==> config.mk <==
export PLATFORM = asap7
export DESIGN_NAME = rv_wb_arbiter
export DESIGN_NICKNAME = d
export VERILOG_FILES = /design/src/rtl/rv_wb_arbiter.sv
export SDC_FILE = /design/constraint.sdc
export NUM_CORES = 1
export LEC_CHECK = 0
export ABC_CLOCK_PERIOD_IN_PS = 240
export CELL_PAD_IN_SITES_DETAIL_PLACEMENT = 1
export CELL_PAD_IN_SITES_GLOBAL_PLACEMENT = 1
export CORE_ASPECT_RATIO = 2
export CORE_MARGIN = 0.5
export CORE_UTILIZATION = 45
export CORNER = BC
export CTS_CLUSTER_SIZE = 10
export DETAILED_ROUTE_END_ITERATION = 6
export DONT_BUFFER_PORTS = 1
export GPL_TIMING_DRIVEN = 0
export PLACE_DENSITY = 0.82
export RECOVER_POWER = 100
export SYNTH_ARGS = -nofsm -noshare
export SYNTH_HDL_FRONTEND = slang
export SYNTH_SLANG_ARGS = --single-unit
==> constraint.sdc <==
# times in ps, capacitances in fF
create_clock -name i_clk -period 240 [get_ports i_clk]
set_input_delay 24 -clock i_clk [delete_from_list [all_inputs] [get_ports i_clk]]
set_output_delay 24 -clock i_clk [all_outputs]
set_load 1 [all_outputs]
==> src/rtl/rv_wb_arbiter.sv <==
// Two-master (fetch, load/store) to one-slave classic Wishbone arbiter.
// Registered grant, data-first priority with fetch anti-starvation, per-transfer timeout.
module rv_wb_arbiter #(
  parameter int unsigned TIMEOUT        = 16,
  parameter int unsigned DATA_BURST_MAX = 2
) (
  input  logic        i_clk,
  input  logic        i_reset_n,
  input  logic        i_ins_cyc,
  input  logic [31:0] i_ins_adr,
  output logic [31:0] o_ins_dat,
  output logic        o_ins_ack,
  output logic        o_ins_err,
  input  logic        i_dat_cyc,
  input  logic [31:0] i_dat_adr,
  input  logic [31:0] i_dat_dat,
  input  logic        i_dat_we,
  input  logic [3:0]  i_dat_sel,
  output logic [31:0] o_dat_dat,
  output logic        o_dat_ack,
  output logic        o_dat_err,
  output logic [31:0] o_wb_adr,
  output logic [31:0] o_wb_dat,
  output logic        o_wb_we,
  output logic [3:0]  o_wb_sel,
  output logic        o_wb_cyc,
  output logic        o_wb_stb,
  input  logic [31:0] i_wb_dat,
  input  logic        i_wb_ack
);

  localparam int unsigned WAIT_W  = (TIMEOUT > 2) ? $clog2(TIMEOUT) : 1;
  localparam int unsigned BURST_W = (DATA_BURST_MAX > 0) ? $clog2(DATA_BURST_MAX + 1) : 1;
  localparam logic [WAIT_W-1:0]  WAIT_LAST = WAIT_W'((TIMEOUT > 0) ? TIMEOUT - 1 : 0);
  localparam logic [BURST_W-1:0] BURST_MAX = BURST_W'(DATA_BURST_MAX);
  localparam logic               TO_EN     = (TIMEOUT != 0);

  typedef enum logic [1:0] {S_IDLE, S_INS, S_DAT} state_t;

  state_t             state;
  logic [WAIT_W-1:0]  wait_cnt;
  logic [BURST_W-1:0] burst_cnt;

  logic ins_busy, dat_busy, gnt_cyc, timeout_hit, fwd_ack, fwd_err;
  logic burst_full;

  assign ins_busy    = (state == S_INS);
  assign dat_busy    = (state == S_DAT);
  assign gnt_cyc     = (ins_busy & i_ins_cyc) | (dat_busy & i_dat_cyc);
  assign timeout_hit = TO_EN & (wait_cnt == WAIT_LAST) & ~i_wb_ack;
  assign burst_full  = (burst_cnt == BURST_MAX);

  // Responses reach only the granted, still-requesting port; reset masks a pending ack.
  assign fwd_ack   = i_reset_n & gnt_cyc & i_wb_ack;
  assign fwd_err   = i_reset_n & gnt_cyc & timeout_hit;
  assign o_ins_ack = ins_busy & fwd_ack;
  assign o_ins_err = ins_busy & fwd_err;
  assign o_dat_ack = dat_busy & fwd_ack;
  assign o_dat_err = dat_busy & fwd_err;
  assign o_ins_dat = ins_busy ? i_wb_dat : 32'd0;
  assign o_dat_dat = dat_busy ? i_wb_dat : 32'd0;

  always_ff @(posedge i_clk) begin
    if (!i_reset_n) begin
      state     <= S_IDLE;
      wait_cnt  <= '0;
      burst_cnt <= '0;
      o_wb_adr  <= 32'd0;
      o_wb_dat  <= 32'd0;
      o_wb_we   <= 1'b0;
      o_wb_sel  <= 4'd0;
      o_wb_cyc  <= 1'b0;
      o_wb_stb  <= 1'b0;
    end else begin
      case (state)
        S_IDLE: begin
          wait_cnt <= '0;
          if (!i_ins_cyc) burst_cnt <= '0;
          if (i_dat_cyc && !(i_ins_cyc && burst_full)) begin
            state    <= S_DAT;
            o_wb_adr <= i_dat_adr;
            o_wb_dat <= i_dat_dat;
            o_wb_we  <= i_dat_we;
            o_wb_sel <= i_dat_sel;
            o_wb_cyc <= 1'b1;
            o_wb_stb <= 1'b1;
            if (i_ins_cyc && !burst_full) burst_cnt <= burst_cnt + BURST_W'(1);
          end else if (i_ins_cyc) begin
            state     <= S_INS;
            o_wb_adr  <= i_ins_adr;
            o_wb_dat  <= 32'd0;
            o_wb_we   <= 1'b0;
            o_wb_sel  <= 4'hF;
            o_wb_cyc  <= 1'b1;
            o_wb_stb  <= 1'b1;
            burst_cnt <= '0;
          end
        end
        S_INS, S_DAT: begin
          // Ack, timeout or abort all end the transfer; address lines are held.
          if (!gnt_cyc || i_wb_ack || timeout_hit) begin
            state    <= S_IDLE;
            o_wb_cyc <= 1'b0;
            o_wb_stb <= 1'b0;
            o_wb_we  <= 1'b0;
          end else begin
            wait_cnt <= wait_cnt + WAIT_W'(1);
          end
        end
        default: begin
          state    <= S_IDLE;
          o_wb_cyc <= 1'b0;
          o_wb_stb <= 1'b0;
          o_wb_we  <= 1'b0;
        end
      endcase
    end
  end

endmodule

-- Word level (Yosys, flattened, before mapping)
Index checks and enable logic that the tools add are counted.
- output and inout port bits: 139
- register bits after elaboration: 78
- input port bits: 138
- word-level logic and storage cells: 69
- $add $sub $neg: 2
- reduce and logical (&&, ||, !) cells: 15
- muxes and demuxes: 25
- bitwise operators: 12
- equality and inequality tests: 7
- operators by type and width (kind ; count):
    $mux 32 ; 6
    $mux 2 ; 7
    $mux 4 ; 3
    $and 1x1->1 ; 10
    $pmux 4 s2 ; 1
    $reduce_and 2->1 ; 3
    $mux 1 ; 5
    $add 4x1->4 const B ; 1
    $eq 2x2->1 const B ; 2
    $eq 4x4->1 const B ; 1
    $ne 2x2->1 const B ; 2
    $pmux 1 s2 ; 2
    $pmux 2 s2 ; 1
    $reduce_bool 2->1 ; 2
    $logic_and 1x1->1 ; 3
    $logic_not 1->1 ; 3
    $ne 3x3->1 const B ; 1
    $add 2x1->2 const B ; 1
    $eq 2x1->1 const B ; 1
    $logic_not 2->1 ; 1
    $logic_or 1x1->1 ; 2
    $reduce_or 2->1 ; 1
    $not 1->1 ; 1
    $or 1x1->1 ; 1

-- Depth between registers and ports, before layout
- depth in word-level cells: 8
- depth in mapped cells: 7
- gate-level depth less buffers: 5

-- Worst setup path after synthesis
No wires, ideal clock.
- kind: register -> register
- start: reg state[0]
- end: reg wait_cnt[1]
- library setup time: 15.4 ps
- data arrival time: 165.6 ps
- period minus slack after synthesis: 181.0 ps
- setup slack: 59.0 ps
- stages on the path, launching flop included: 8
- path buffers: 2
- cells stage by stage: DFFHQNx1 > BUFx6f > INVx5 > AND3x1 > OA211x2 > BUFx6f > AO21x1 > AND4x2
- longest elaborated chain between the ends: 8
- ends and longest elaborated chain (item ; RTL line ; source):
    start, declared ; 40 ; state_t state;
    start signal, assigned ; 65 ; state <= S_IDLE;
    start signal, assigned ; 80 ; state <= S_DAT;
    start signal, assigned ; 89 ; state <= S_INS;
    $eq 2x1->1 or $eq 2x2->1 (tied branches) ; 47, 75, 48 ;
    $and 1x1->1 ; 49 ; assign gnt_cyc = (ins_busy & i_ins_cyc) | (dat_busy & i_dat_cyc);
    $or 1x1->1 ; 49 ;
    $logic_not 1->1 ; 101 ; if (!gnt_cyc || i_wb_ack || timeout_hit) begin
    $logic_or 1x1->1 (2 in a row) ; 101 ;
    $ne 2x2->1 (no source line) ; -- ;
    $reduce_and 2->1 (no source line) ; -- ;
    end signal, assigned ; 107 ; wait_cnt <= wait_cnt + WAIT_W'(1);
    end, declared ; 41 ; logic [WAIT_W-1:0] wait_cnt;
Parallel ways exist; a longest one is shown, timed or not.
A chain may end at the register's enable or synchronous reset.

-- Worst setup path after layout
- start: reg state[0]
- end: out o_ins_err
- longest elaborated chain between the ends: 6
- ends and longest elaborated chain (item ; RTL line ; source):
    $eq 2x1->1 or $eq 2x2->1 (tied branches) ; 47, 48 ;
    $and 1x1->1 ; 49 ;
    $or 1x1->1 ; 49 ;
    $and 1x1->1 (2 in a row) ; 55 ; assign fwd_err = i_reset_n & gnt_cyc & timeout_hit;
    $and 1x1->1 (*) ; 57 ; assign o_ins_err = ins_busy & fwd_err;
    end, declared ; 13 ; output logic o_ins_err,
Every way passes the cells marked *; elsewhere a longest branch is shown, timed or not.

==> flow_metrics.tcl <==
set metrics [dict create \
    clock_sinks 78 \
    cap_viol_max_count 0 \
    top_level_ports 277 \
    nets 768 \
    antenna_left 0 \
    dr.pass1.iters 4 \
    area_delta_synth_final_pct 22.2 \
    syn-num-nets 649 \
    grt_pass1_wl_um 2580 \
    cts-root-buf "BUFx4" \
    grt_use_total_pct 12.5 \
    cts_resized 0 \
    finalSetupViolations 0 \
    rows 60 \
    rsz0062_at_grt "false" \
    yosysWarnings 1 \
    n_fill_cell 1045 \
    die_h_um 17.3 \
    tightest_slew_ps 59.7 \
    core_area_um2 131 \
    cp.required_ps 216 \
    grt_start_max_net_pins 14 \
    dieArea_um2 159 \
    synth_area_um2 59.9 \
    dp_hpwl_um 1100 \
    grt_pass1_vias 5353 \
    vias 5146 \
    drive_gt1_share_pct 50.6 \
    start_kind "flip-flop" \
    crit_path_end_kind "primary output" \
    drv_slew 0 \
    min_path_type "in -> reg" \
    antenna_cells 0 \
    initial_core_util_pct 45.6 \
    avgSynthCellArea_um2 0.117 \
    cts-buffers-inserted 9 \
    hold_violations 0 \
    portBuffers 0 \
    post-route-drc-count 0 \
    grt_overflow 0 \
    clkTransAtPathRegs_ps 20 \
    power_leakage_nw 45.1 \
    wire_per_inst_um 2.20 \
    synth.distinct_cells 28 \
    power.density_nw_per_um2 18400 \
    skew_ps 2.73 \
    yosysSeqAreaShare_pct 38.0 \
    finalWirelength_um 1660 \
    path_class "reg -> out" \
    fmax_ghz 4.34 \
    timing.final.crit_share_pct 96.0 \
    cts_tree "done" \
    dieWidth_um 9.16 \
    period_needed_ps 230 \
    cts_buffer_depth 2 \
    insertion_delay_ps 47 \
    ys_seq_elements 78 \
    first_iter_violations 170 \
    via_per_inst 6.82 \
    h-tree-depth 3 \
    tns_ps 0 \
    ir_worst_vdd_v 0.00483 \
    routabilityCongestion 0.556 \
    hold_slack_ps 1.74 \
    status "complete, no violations" \
    maxSlewHeadroom_pct 81.4 \
    crit_path_max_fanout 10 \
    cp.arrival_ps 206 \
    synth_cells 511 \
]
## logic make-up after synthesis
family / share of synthesized area (%)
buf+inv: 11.9
flops: 38.0
compound gates: 25.7
simple gates: 24.4
## state kept, by name (all words and copies together), names as in the netlist
name       cells
o_wb_adr      32
o_wb_dat      32
o_wb_sel       4
wait_cnt       4
burst_cnt      2
state          2
o_wb_stb       1
o_wb_we        1
## report_power, final
group          total (mW)  switching (mW)  internal (mW)
clock               0.404           0.185          0.218
combinational       0.361           0.177          0.184
sequential          0.583          0.0261          0.557
total                1.35           0.389          0.959
## repair_timing
item	in CTS	in global routing
setup buffers	0	1
hold buffers	106	1
setup endpoints to repair	0	2
hold endpoints to repair	73	1
## worst paths after layout
kind,start,end,slack (ps),cells past startpoint
worst min-delay path,i_dat_adr[16],o_wb_adr[16],2,3
worst min register to register,wait_cnt[2],wait_cnt[2],42,1
worst max register to register,state[1],o_wb_dat[16],18,8
worst max-delay path,state[0],o_ins_err,10,6
## per-stage QoR
step / instances / util [%] / setup WS (ps) / instance area, um2 / power [mW]
after CTS: 753 / 55.9 / 2.02 / 73.3 / 1.35
after detailed placement: 631 / 48.3 / 49.6 / 63.4 / 0.910
after global placement: 631 / 48.3 / 50.6 / 63.4 / 0.907
after floorplan: 511 / - / 59.0 / 59.9 / 0.876
final: 755 / 55.8 / 9.60 / 73.2 / 1.35
after global routing: 755 / 55.8 / 1.99 / 73.2 / 1.38
## metal layers
layer	global-route usage, %	up-vias	wire (um)
M3	26.1	437	800
M5	4.48	0	108
M6	0	0	0
M1	-	1934	-
M2	24.1	2629	543
M4	6.55	146	210
M7	0	-	0
## layout make-up
type / instances / area [um2] / share of cell area (%)
flip-flops and latches: 78 / 22.7 / 31.1
clock buffers: 13 / 1.94 / 2.65
repair buffers: 108 / 7.89 / 10.8
well taps: 120 / 3.50 / 4.78
inverters: 78 / 3.48 / 4.76
plain buffers: 44 / 3.43 / 4.68
multi-input cells: 311 / 29.9 / 40.9
clock inverters: 3 / 0.248 / 0.339
## critical path: stages, from the launching register on
cell      delay (ps)
DFFHQNx1          42
BUFx6f            20
INVx5              9
AND3x1            20
OR2x2             17
AND5x1            31
AND2x2            17
## cell usage in the layout, fill, tap and decap left out, drive strengths merged
master	synthesis	layout
AO33	1	1
OA21	68	68
OAI21	2	2
AND4	3	3
AOI221	1	1
AND5	3	3
DFFHQN	78	78
OR3	5	5
AOI21	1	1
OR2	2	2
INV	78	81
AND3	67	67
AO21	35	35
AO22	2	2
OA211	38	38
AND2	41	41
NAND2	37	37
BUF	44	165
NOR2	3	3
NAND3	1	1
NOR3	1	1
## Yosys cell counts (all sizes together)
master,number,area [um2]
AO33,1,0.146
BUF,44,3.65
NAND3,1,0.160
OA211,38,4.43
NAND2,37,3.30
AND2,41,3.59
OR3,5,0.437
OAI21,2,0.233
AO21,35,3.06
AOI21,1,0.117
AND5,3,0.350
AND3,67,5.86
NOR3,1,0.160
OR2,2,0.175
DFFHQN,78,22.7
AND4,3,0.321
OA21,68,6.94
AO22,2,0.262
AOI221,1,0.204
NOR2,3,0.262
INV,78,3.48
Note: power is estimated with default switching activity, not from simulation.
